==> src/rtl/makina_pkg.sv <==
// Shared fetch types and defaults for the 16-bit core.
// Holds widths, the reset PC and the fetch FSM state encoding.
package makina_pkg;

  localparam int ADDR_W_D    = 16;
  localparam int INSTR_W_D   = 16;
  localparam int RAS_DEPTH_D = 4;

  localparam logic [15:0] RESET_PC_D = 16'h0000;

  typedef enum logic [2:0] {
    ST_IDLE,
    ST_REQ,
    ST_WAIT,
    ST_HOLD,
    ST_HALT
  } fetch_state_e;

endpackage

==> src/rtl/fetch_ras.sv <==
// Circular return-address stack; overflow overwrites the oldest entry.
// top is the raw newest entry; callers qualify it with empty.
module fetch_ras
  import makina_pkg::*;
#(
  parameter int DEPTH  = RAS_DEPTH_D,
  parameter int ADDR_W = ADDR_W_D
) (
  input  logic              clk,
  input  logic              rst,
  input  logic              push,
  input  logic              pop,
  input  logic [ADDR_W-1:0] push_data,
  output logic [ADDR_W-1:0] top,
  output logic              empty
);

  localparam int PW = $clog2(DEPTH);
  localparam logic [PW:0] FULL = (PW+1)'(DEPTH);

  logic [ADDR_W-1:0] mem [DEPTH];
  logic [PW-1:0]     sp;
  logic [PW:0]       cnt;
  logic [PW-1:0]     sp_top;

  assign sp_top = sp - 1'b1;
  assign empty  = (cnt == '0);
  assign top    = mem[sp_top];

  always_ff @(posedge clk or posedge rst) begin
    if (rst) begin
      sp  <= '0;
      cnt <= '0;
      for (int i = 0; i < DEPTH; i++) begin
        mem[i] <= '0;
      end
    end else if (push && pop && !empty) begin
      // pop consumed the old top, so the push lands in its slot
      mem[sp_top] <= push_data;
    end else if (push) begin
      mem[sp] <= push_data;
      sp      <= sp + 1'b1;
      if (cnt != FULL) begin
        cnt <= cnt + 1'b1;
      end
    end else if (pop && !empty) begin
      sp  <= sp_top;
      cnt <= cnt - 1'b1;
    end
  end

endmodule

==> src/rtl/fetch_sequencer.sv <==
// Fetch sequencer: PC owner, imem requester, decode handshake, redirects.
// Define FETCH_RAS_EN to add call_push/ret_pop and the return stack.
module fetch_sequencer
  import makina_pkg::*;
#(
  parameter int ADDR_W    = ADDR_W_D,
  parameter int INSTR_W   = INSTR_W_D,
  parameter int RAS_DEPTH = RAS_DEPTH_D,
  parameter logic [ADDR_W-1:0] RESET_PC = ADDR_W'(RESET_PC_D)
) (
  input  logic               clk,
  input  logic               rst,
  output logic               imem_req,
  output logic [ADDR_W-1:0]  imem_addr,
  input  logic               imem_ack,
  input  logic               imem_valid,
  input  logic [INSTR_W-1:0] imem_rdata,
  output logic               instr_valid,
  input  logic               instr_ready,
  output logic [INSTR_W-1:0] instr,
  output logic [ADDR_W-1:0]  instr_pc,
  input  logic               br_valid,
  input  logic               br_taken,
  input  logic [ADDR_W-1:0]  br_target,
  input  logic               halt,
`ifdef FETCH_RAS_EN
  input  logic               call_push,
  input  logic               ret_pop,
`endif
  output logic               halted
);

  localparam bit RAS_POW2 =
    ((RAS_DEPTH & (RAS_DEPTH - 1)) == 0);

  fetch_state_e      state, state_nx;
  logic [ADDR_W-1:0] pc, pc_nx;
  logic              squash, squash_nx;
  logic              latch;
  logic              br_take;
  logic              redirect;
  logic [ADDR_W-1:0] redirect_pc;

  assign br_take = br_valid & br_taken;

`ifdef FETCH_RAS_EN
  logic              ras_push;
  logic              ras_pop;
  logic              ras_empty;
  logic [ADDR_W-1:0] ras_top;

  // a taken branch outranks a return
  assign ras_push = br_take & call_push;
  assign ras_pop  = ret_pop & ~br_take;

  fetch_ras #(
    .DEPTH  (RAS_DEPTH),
    .ADDR_W (ADDR_W)
  ) u_ras (
    .clk       (clk),
    .rst       (rst),
    .push      (ras_push),
    .pop       (ras_pop),
    .push_data (instr_pc + 1'b1),
    .top       (ras_top),
    .empty     (ras_empty)
  );

  assign redirect    = br_take | ras_pop;
  assign redirect_pc = br_take   ? br_target :
                       ras_empty ? RESET_PC  : ras_top;
`else
  assign redirect    = br_take;
  assign redirect_pc = br_target;
`endif

  always_comb begin
    state_nx  = state;
    pc_nx     = pc;
    squash_nx = squash;
    latch     = 1'b0;
    unique case (state)
      ST_IDLE: state_nx = halt ? ST_HALT : ST_REQ;
      ST_REQ: begin
        if (imem_ack) begin
          state_nx  = ST_WAIT;
          squash_nx = redirect;
        end
      end
      ST_WAIT: begin
        if (imem_valid) begin
          if (squash || redirect) begin
            squash_nx = 1'b0;
            state_nx  = ST_REQ;
          end else begin
            latch    = 1'b1;
            state_nx = ST_HOLD;
          end
        end else if (redirect) begin
          squash_nx = 1'b1;
        end
      end
      ST_HOLD: begin
        if (redirect) begin
          state_nx = ST_REQ;
        end else if (instr_ready) begin
          pc_nx    = pc + 1'b1;
          state_nx = halt ? ST_HALT : ST_REQ;
        end
      end
      ST_HALT: begin
        if (!halt) begin
          state_nx = ST_REQ;
        end
      end
      default: state_nx = ST_IDLE;
    endcase
    if (redirect) begin
      pc_nx = redirect_pc;
    end
  end

  always_ff @(posedge clk or posedge rst) begin
    if (rst) begin
      state    <= ST_IDLE;
      pc       <= RESET_PC;
      squash   <= 1'b0;
      instr    <= '0;
      instr_pc <= '0;
    end else begin
      state  <= state_nx;
      pc     <= pc_nx;
      squash <= squash_nx;
      if (latch) begin
        instr    <= imem_rdata;
        instr_pc <= pc;
      end
    end
  end

  assign imem_req    = (state == ST_REQ);
  assign imem_addr   = pc;
  assign instr_valid = (state == ST_HOLD);
  assign halted      = (state == ST_HALT);

  // read data may only arrive while a request is outstanding
  always @(posedge clk) begin
    if (!rst) begin
      assert (RAS_POW2 && (!imem_valid || state == ST_WAIT));
    end
  end

endmodule

==> config.mk <==
export PLATFORM = asap7
export DESIGN_NAME = fetch_sequencer
export DESIGN_NICKNAME = d
export VERILOG_FILES = /design/src/rtl/makina_pkg.sv /design/src/rtl/fetch_ras.sv /design/src/rtl/fetch_sequencer.sv
export SDC_FILE = /design/constraint.sdc
export NUM_CORES = 1
export LEC_CHECK = 0
export ABC_AREA = 1
export BUFFER_PORTS_ARGS = -buffer_cell BUFx2_ASAP7_75t_R
export CORE_AREA = 1.2 1.2 8.7 12.6
export CORNER = TC
export DETAILED_ROUTE_END_ITERATION = 7
export DIE_AREA = 0 0 9.9 13.8
export PLACE_DENSITY = 0.89
export SLEW_MARGIN = 5
export SYNTH_ARGS = -nofsm -noshare
export SYNTH_HDL_FRONTEND = slang
export SYNTH_SLANG_ARGS = --single-unit
==> constraint.sdc <==
# times in ps, capacitances in fF
create_clock -name clk -period 590 [get_ports clk]
set_input_delay 118 -clock clk [delete_from_list [all_inputs] [get_ports clk]]
set_output_delay 118 -clock clk [all_outputs]
set_load 3 [all_outputs]
* After elaboration in Yosys (flattened, before gate mapping)
Index checks and enable logic that the tools add are counted.
Storage, ports and cells: logic and storage cells 44, input bits 40, output and inout port bits 51, register bits after elaboration 52
Cells by class: multiplexer cells 19, reduce and logical (&&, ||, !) cells 8, $add $sub $neg 1, equality and inequality tests 10, bitwise gates (word level) 1
Operators by type and width (count):
- 2-to-1 mux 16 bit | 3
- 2-to-1 mux 3 bit | 6
- adder 16 x 1 -> 16 bit, second input constant | 1
- one-hot mux 3 bit (5 select lines) | 1
- AND reduction 4 bit | 2
- 2-to-1 mux 1 bit | 7
- == test 3 x 2 -> 1 bit, second input constant | 2
- inequality test 3 bit, second input constant | 2
- nonzero test 2 bit | 3
- inequality test 2 bit, second input constant | 2
- == test 3 x 1 -> 1 bit, second input constant | 1
- == test 3 bit, second input constant | 1
- zero test 3 bit | 1
- inequality test 3 x 1 -> 1 bit, second input constant | 1
- 2-to-1 mux 2 bit | 1
- inequality test 2 x 1 -> 1 bit, second input constant | 1
- one-hot mux 1 bit (2 select lines) | 1
- AND reduction 2 bit | 1
- AND 1 bit | 1
- logical OR 1 bit | 1

* Depth between registers and ports, before layout
Gate-level depths: netlist of run 1.
depth after elaboration 5, depth in mapped cells 8

* Least setup slack after synthesis of run 1
No wires, ideal clock.
path kind in2reg, start point input port br_valid, end point register state[1], setup slack 308.5 ps, required time 568.0 ps, stages 8, library setup time 22.0 ps, data arrival time 259.4 ps, buffers on the path 2, cell sequence AND2x2 -> BUFx6f -> INVx1 -> BUFx3 -> NAND2x1 -> OAI21x1 -> NOR3x1 -> NOR2x1
On the way: longest elaborated chain between the ends 5, elaborated cells on any way between the ends 8
RTL lines:
- from (decl) | line fetch_sequencer.sv:22 | input logic br_valid,
- AND 1 bit (*) | line fetch_sequencer.sv:44 | assign br_take = br_valid & br_taken;
- logical OR 1 bit | line fetch_sequencer.sv:92 | if (squash || redirect) begin
- 2-to-1 mux 2 bit | line fetch_sequencer.sv:92
- 2-to-1 mux 3 bit | line fetch_sequencer.sv:91 | if (imem_valid) begin
- one-hot mux 3 bit (5 select lines) | line fetch_sequencer.sv:82 | unique case (state)
- to (signal assigned) | line fetch_sequencer.sv:131 | state <= state_nx;
- to (decl) | line fetch_sequencer.sv:36 | fetch_state_e state, state_nx;
Every way passes the cells marked *; elsewhere a longest branch is shown, timed or not. The select of a mux whose other input is x is not followed. A chain may end at the register's enable or synchronous reset.

* Worst setup path after layout of run 1
start point register state[1], end point output port instr_valid
On the way: longest elaborated chain between the ends 1
RTL lines:
- == test 3 x 2 -> 1 bit | line fetch_sequencer.sv:143 | assign instr_valid = (state == ST_HOLD);
- to (decl) | line fetch_sequencer.sv:18 | output logic instr_valid,
Every way passes these cells.

==> results summary, run 1 <==
The run finished with clean final reports. The final net count came out at 527. The worst setup path is launched from a register.

Among all cell types in the netlist, the one instantiated most often is INVx1_ASAP7_75t_R. The combined global-route utilization of all metal layers is approximately 8.4%. The number of storage elements in the synthesis netlist is between 50 and 60. The minimum clock period came out at roughly 370 ps.

Across the VDD grid, the largest voltage drop is approximately 3.0 mV. The die boundary width came out at about 10 µm. STA puts the critical path data arrival time at between 200 and 250 ps. The total of max-cap violations is 0.

The number of iterations in the first detailed-routing pass came out at 4. From synthesis to final layout, the design area changed by 21.4%. The post-synthesis average cell area came out at between 0.1 and 0.15 µm². The post-placement cell count is between 500 and 600. The number of core rows came out at between 40 and 50. The number of antenna diodes came out at 0.

The cell area after layout came out at 57.8 µm². Data on the critical path is required at its endpoint by 472 ps. Among all flip-flop cells after synthesis, the most frequent one is DFFASRHQNx1_ASAP7_75t_R. The final count of hold timing violations is 0. After synthesis, the largest area contributor takes up 41.4% of total cell area.

The DRC violation count after routing is 0. The setup path with the least slack is of type reg2out. The design draws ~0.54 mW. Setup violations remaining at the end of the flow were counted as 0. The via count is 3334. The H-tree was split into 2 levels. The count of buffers added on input and output ports is 90.

The max-slew violation count came out at 0. In the synthesized netlist, the cells that appear most often are INVx1_ASAP7_75t_R, DFFASRHQNx1_ASAP7_75t_R, NAND2x1_ASAP7_75t_R. The cell taking the most area after synthesis is DFFASRHQNx1_ASAP7_75t_R. The first-iteration detailed-routing DRC count is 48. The minimum setup slack in the final design came out at about 220 ps. The async set-reset flop share out of synthesis came out at between 90% and 100%. The maximum number of pins on one net before global-route repair came out at 65. The number of standard cells in the layout, taps in and fillers out came out at between 500 and 600. Once the clock tree was built, the resizer swapped 0 gates to a different size.

The min-delay analysis places its worst path in the category reg2reg. The die covers 137 µm². The count of hold buffers inserted by post-cts repair is 0. The netlist area before placement is roughly 48 µm². Once the floorplan was initialized, standard cells occupied between 50 and 60% of the core. The total I/O pin count came out at 91.

The maximum root-to-sink buffer count is 2. The ratio of final minimum period to clock period came out at 62.0%. Sequential elements use between 40 and 50% of the synthesized area. Measured on the finished design, the core utilization comes to between 70% and 80%. For this run, the top clock speed supported by timing is 2730 MHz. The number of vias per cell came out at ~5.8.

After synthesis, the netlist uses 28 different library cells. Setup repair after global routing left no endpoint under its margin. For the final database, setup skew stands at 4.44 ps.

The cell sitting at the root of the clock tree is a BUFx4_ASAP7_75t_R. The worst-skew pair later-pin latency came out at 60 ps. The clock-pin transition on the worst setup and hold timing paths came out at roughly 29 ps. Yosys attributes the largest share of cell area to DFFASRHQNx1_ASAP7_75t_R, OAI21x1_ASAP7_75t_R, NAND2x1_ASAP7_75t_R. Dividing total power by cell area gives a power density of ~9400 mW/mm². The total CTS buffers is 5.

The sum of routed wire length over all layers came out at just over 900 µm. OpenSTA, run right after detailed placement, puts the worst setup slack at 206 ps. The maximum fanout along the worst path came out at 5. The leakage power came out at 36.3 nW. Headroom to the max-slew limit came out at about a quarter. Dividing the detail-routed wire length by the instance count gives about 1.6 µm. The instance area at placement is roughly 57 µm². The post-detailed-route count of antenna-violating nets came out at 0. The final estimated routing congestion in global placement came out at between 0.5 and 0.6. The wire length of the first global-routing pass came out at ~1.5 mm. The number of setup buffers added after CTS is 0.

The number of standard cells after synthesis came out at 358. The yosys synthesis warning count is 1. STA classifies the critical path endpoint as an output pin. The actual slew at the worst max-slew pin came out at 236 ps.

TritonCTS built the clock tree. The core region is between 80 and 90 µm². The fraction of final layout cells with drive strength greater than 1 is roughly a quarter. The leftover overflow at the end of global routing came out at 0. The die outline height came out at about 14 µm. The placed wire-length estimate after detailed placement came out at ~740 µm. The summed negative setup slack over all endpoints is 0 ps. Hold is met by about 56 ps. Clock tree synthesis found a total of between 50 and 60 sinks.

The via count of the first global-routing pass is about 3200.
layer usage:
| metal | routed length [µm] | up-vias | GRT usage [%] |
|---|---|---|---|
| M7 | 0 | - | 0 |
| M6 | 0 | 0 | 0 |
| M5 | 32 | 0 | 2.53 |
| M4 | 81 | 44 | 2.59 |
| M3 | 477 | 202 | 18.3 |
| M2 | 321 | 1778 | 17.5 |
| M1 | - | 1310 | - |
critical path, stage by stage (launching register included):
cell and delay, ps:
DFFASRHQNx1_ASAP7_75t_R 77, INVx2_ASAP7_75t_R 26, NAND2x1_ASAP7_75t_R 18, NOR2x1_ASAP7_75t_R 29, BUFx2_ASAP7_75t_R 38
layout by cell type (no fill, tap or decap), types with 8 or more instances in the layout:
master                   count
AND2x2_ASAP7_75t_R           8
AND3x1_ASAP7_75t_R           8
AOI21x1_ASAP7_75t_R         31
BUFx2_ASAP7_75t_R           90
DFFASRHQNx1_ASAP7_75t_R     52
INVx1_ASAP7_75t_R           62
NAND2x1_ASAP7_75t_R         50
NOR2x1_ASAP7_75t_R          46
OAI21x1_ASAP7_75t_R         42
TIEHIx1_ASAP7_75t_R         52
flip-flops by register name, summed over array words and instances (netlist names):
name	count
instr_pc	16
state	3
imem_addr	16
squash	1
instr	16
power breakdown:
| part | leakage [nW] | internal (mW) | switching, mW |
|---|---|---|---|
| Combinational | 26.0 | 0.106 | 0.172 |
| Sequential | 9.22 | 0.163 | 0.0452 |
| Clock | 1.04 | 0.0229 | 0.0344 |
cells by family after synthesis:
family	after synthesis	share of synthesized area [%]
AOI/OAI and AO/OA	89	21.5
other	1	0.0919
DFF	52	41.4
and+or+nand+nor	129	26.1
buffers and inverters	87	10.8
final timing paths:
| check | startpoint | end | slack, ps | depth (start not counted) |
|---|---|---|---|---|
| min reg2reg | instr[2] | instr[2] | 56 | 1 |
| max | state[1] | instr_valid | 224 | 4 |
| min in group asynchronous | rst | instr[15] | 101 | 2 |
| max in group asynchronous | rst | instr_pc[6] | 436 | 2 |
| min | instr[2] | instr[2] | 56 | 1 |
| max reg2reg | state[0] | instr[1] | 278 | 5 |
cell type report:
cell class                 count  area, µm²
multi-input combinational    218       22.7
fill                         462       24.7
clock inverter                 2      0.175
timing repair buffer          92       6.79
inverter                      66       3.06
tap                           82       2.39
clock buffer                   6      0.685
sequential                    52       19.7
tie                           52       2.27
Note: power is estimated with default switching activity, not from simulation.
==> inputs of run 2 (changes only) <==
- ABC_AREA: 1 -> 0
- CORE_AREA: 1.2 1.2 8.7 12.6 -> 1.2 1.2 8.5 12.2
- DIE_AREA: 0 0 9.9 13.8 -> 0 0 9.7 13.4
- PLACE_DENSITY: 0.89 -> 0.84
- clock period: 590 -> 365 ps (I/O delays scaled with it)
==> run 2 against run 1 <==
Final area down 12%. Largest power group unchanged. Sequential power up 40%. Total power up 49%.
==> results summary, run 2 <==
The post-detailed-route count of antenna-violating nets is 0 (unchanged). The minimum setup slack among reg-to-reg paths came out at 18 ps (was 278 ps). The sum of routed wire length over all layers is 827 µm (was 913 µm). The per-cell routed wire length came out at 1.65 µm (was 1.60 µm). The share of synthesized cell area in full adder, half adder and majority cells is 0% (unchanged). The async set-reset flop share out of synthesis is 100% (unchanged). The total power per unit cell area is 15900 mW/mm² (was 9420 mW/mm²). The delay of the slowest cell on the worst path is 101 ps (was 77 ps). The core region area is 78.1 µm² (was 82.5 µm²). The count of input and output buffers came out at 90 (unchanged). The number of vias per cell is 6.03 (was 5.85). The number of iterations in the first detailed-routing pass came to 2 (was 4). The XOR/XNOR share of the synthesized area is 5.33% (was 0%). The number of endpoints failing setup at the final stage came out at 0 (unchanged). The via count is 3015 (was 3334). The worst-skew pair later-pin latency is 58 ps (was 60 ps). The post-cts repair resize count came out at 0 (unchanged). The CTS tree is built (unchanged).

The arrival time reported for the critical path endpoint is 388 ps (was 248 ps). The dominant delay contributor by cell family on the critical path is simple AND/OR/NAND/NOR gates (was flip-flops). The area share of the leading cell type in the synthesized netlist is 49.0% (was 41.4%). The die boundary width came out at 9.70 µm (was 9.90 µm). The maximum root-to-sink buffer count was 2 (unchanged).

The maximum number of pins on one net before global-route repair was 53 (was 65). The critical path startpoint category is a register (unchanged). The reg-to-reg endpoint is instr_pc[3] (was instr[1]). The netlist area before placement is 40.2 µm² (was 47.6 µm²).

The area growth from synthesis to layout is 26.8% (was 21.4%). The via count of the first global-routing pass came out at 2942 (was 3193). The DRC violation count after routing is 0 (unchanged). The total of fill cells in the finished design was 449 (was 462). The final count of hold timing violations came out at 0 (unchanged). The leading cell type in the layout, fill and taps excluded was BUFx2_ASAP7_75t_R (unchanged).

Dividing the final minimum period by the clock period gives between 90% and 100%. The minimum clock period is approximately 350 ps. The library cell used as clock root buffer was BUFx4_ASAP7_75t_R (unchanged). The worst setup path category is reg2reg (was reg2out). The final estimated routing congestion in global placement is 0.557 (was 0.543). The cell taking the most area after synthesis is DFFASRHQNx1_ASAP7_75t_R (unchanged). The fraction of the mapped netlist area in simple logic gates was 13.9% (was 26.1%). The type of the most critical hold path is in2reg (was reg2reg). Synth cell count leaders: DFFASRHQNx1_ASAP7_75t_R, INVx1_ASAP7_75t_R, AO21x1_ASAP7_75t_R (was INVx1_ASAP7_75t_R, DFFASRHQNx1_ASAP7_75t_R, NAND2x1_ASAP7_75t_R). The count of hold buffers inserted by post-cts repair came out at 0 (unchanged).

Series of cell instances along the critical path: NAND2x1 -> NOR2x1 -> AND3x1 -> NAND2x1 -> OA21x2 (was INVx2 -> NAND2x1 -> NOR2x1 -> BUFx2). The headroom to the max-slew limit is 28.3% (was 26.2%). The number of core rows was 40 (was 41). The max-slew violation count came out at 0 (unchanged). The count of unique library cells instantiated by Yosys came out at 29 (was 28). The total power draw is 0.812 mW (was 0.544 mW). Commonest non-fill, non-tap cells in the layout: BUFx2_ASAP7_75t_R, DFFASRHQNx1_ASAP7_75t_R, TIEHIx1_ASAP7_75t_R, INVx1_ASAP7_75t_R, AO21x1_ASAP7_75t_R (was BUFx2_ASAP7_75t_R, INVx1_ASAP7_75t_R, DFFASRHQNx1_ASAP7_75t_R, TIEHIx1_ASAP7_75t_R, NAND2x1_ASAP7_75t_R). The placed wire-length estimate after detailed placement came to 639 µm (was 738 µm). The clock-pin transition on the worst setup and hold timing paths is 27 ps (was 29 ps). The level count of the clock H-tree is 2 (unchanged). The worst path buffer plus inverter count is 0 (was 2). The worst hold path stage count came out at 2 (was 1). The maximum ir drop on the vdd rail came out at 3.86 mV (was 2.97 mV). The setup skew after layout came out at 3.23 ps (was 4.44 ps). The worst-case reg-to-reg path depth is 5 (unchanged). Unrepaired setup endpoints after global routing: false (unchanged). The actual slew at the worst max-slew pin is 230 ps (was 236 ps). The largest family of logic cells by synthesized area was compound AO/OA/AOI/OAI gates (was simple AND/OR/NAND/NOR gates). The final net count came out at 459 (was 527). The dominant register cell in the synthesized netlist is DFFASRHQNx1_ASAP7_75t_R (unchanged). The yosys synthesis warning count is 1 (unchanged).

The required time of the critical path was 406 ps (was 472 ps). The maximum fanout along the worst path is 32 (was 5). The area of the die is 130 µm² (was 137 µm²). The highest-delay cell along the critical path is NAND2x1_ASAP7_75t_R (was DFFASRHQNx1_ASAP7_75t_R).

The total CTS buffers came out at 5 (unchanged). The post-synthesis average cell area came to 0.140 µm² (was 0.133 µm²). The total I/O pin count came out at 91 (unchanged). The post-synthesis compound-gate area fraction is 21.7% (was 21.5%).

The starting density of the core is 51.4% (was 57.7%). The clock sink count is 52 (unchanged). The leftover overflow at the end of global routing came out at 0 (unchanged). The number of setup buffers added after CTS is 0 (unchanged).

The wire length of the first global-routing pass is 1.33 mm (was 1.52 mm). The number of standard cells after synthesis came out at 287 (was 358). The summed negative setup slack over all endpoints was 0 ps (unchanged).

In this design, the critical path's most frequently occurring cell is NAND2x1_ASAP7_75t_R. The number of storage elements in the synthesis netlist is 52 (unchanged). The number of antenna diodes was 0 (unchanged). The die outline height is 13.4 µm (was 13.8 µm). Status: finished clean (unchanged).

Cell types occupying the most area after synthesis: DFFASRHQNx1_ASAP7_75t_R, AO21x1_ASAP7_75t_R, OA21x2_ASAP7_75t_R (was DFFASRHQNx1_ASAP7_75t_R, OAI21x1_ASAP7_75t_R, NAND2x1_ASAP7_75t_R). The nature of the critical path endpoint is a register (was output pin). The total of max-cap violations came out at 0 (unchanged). The first-iteration detailed-routing DRC count came out at 81 (was 48). The sink of the worst hold path is imem_addr[0] (was instr[2]). The fraction of final layout cells with drive strength greater than 1 was 37.1% (was 25.0%). The origin of the critical flop-to-flop path is state[2] (was state[0]). The highest clock rate is around 2900 MHz.

The leakage power came out at 31.6 nW (was 36.3 nW). The part of the Yosys area used for sequential elements came to 49.0% (was 41.4%). The combined global-route utilization of all metal layers is 7.82% (was 8.42%). The start point of the worst hold path is br_target[0] (was instr[2]).
run 2: cell count changes in the layout (fill, tap and decap cells not counted), moves of 11 or more:
cell                 delta
AND3x1_ASAP7_75t_R     +11
INVx1_ASAP7_75t_R      -11
NAND2x1_ASAP7_75t_R    -45
OA21x2_ASAP7_75t_R     +27
AO21x1_ASAP7_75t_R     +41
OAI21x1_ASAP7_75t_R    -39
NOR2x1_ASAP7_75t_R     -42
AOI21x1_ASAP7_75t_R    -31
run 2: worst max path at each step:
stage | start | end | slack [ps] | cells after the start
3_3_place_gp | state[2] | instr[13] | 34 | 5
4_1_cts | state[2] | instr_pc[3] | 25 | 5
3_5_place_dp | state[2] | instr_pc[3] | 26 | 5
2_1_floorplan | imem_addr[2] | imem_addr[15] | 84 | 6
6_report | state[2] | instr_pc[3] | 18 | 5
5_1_grt | state[2] | instr_pc[3] | 4 | 5
run 2: logic make-up (layout without fill, tap and decap cells):
group,count (synthesis),after routing
other cells,1,52
simple gates,59,59
buf+inv,74,156
xor+xnor,13,13
flops,52,52
compound gates,88,88
run 2: per-layer routing:
metal	global-route usage (%)	wire length, µm
M4	2.10	67
M7	0	0
M2	14.9	271
M3	17.5	438
M6	0	0
M5	3.62	50
run 2: cell type report:
class | instances | area (µm²) | area share, %
Tap cell | 80 | 2.33 | 4.58
Multi-Input combinational cell | 160 | 16.5 | 32.3
Clock buffer | 8 | 0.831 | 1.63
Inverter | 53 | 2.35 | 4.61
Timing Repair Buffer | 95 | 7.00 | 13.7
Tie cell | 52 | 2.27 | 4.46
Sequential cell | 52 | 19.7 | 38.7
run 2: power by group:
| group | total, mW | leakage, nW | switching [mW] | internal, mW |
|---|---|---|---|---|
| Combinational | 0.428 | 21.3 | 0.219 | 0.210 |
| Clock | 0.0905 | 0.972 | 0.0510 | 0.0395 |
| Sequential | 0.293 | 9.29 | 0.0329 | 0.260 |
| Total | 0.812 | 31.6 | 0.303 | 0.510 |
run 2: stage by stage:
step | hold WS, ps | worst slack [ps] | cell area [µm²] | utilization (%) | std cells
global placement | 61.4 | 34.3 | 50.1 | 64.2 | 492
CTS | 30.9 | 25.1 | 51.0 | 65.2 | 500
floorplan | 58.5 | 84.0 | 42.4 | - | 338
detailed placement | 63.9 | 26.1 | 50.1 | 64.2 | 492
global route | 29.7 | 4.44 | 51.0 | 65.2 | 500
finish | 31.8 | 18.2 | 51.0 | 65.2 | 500
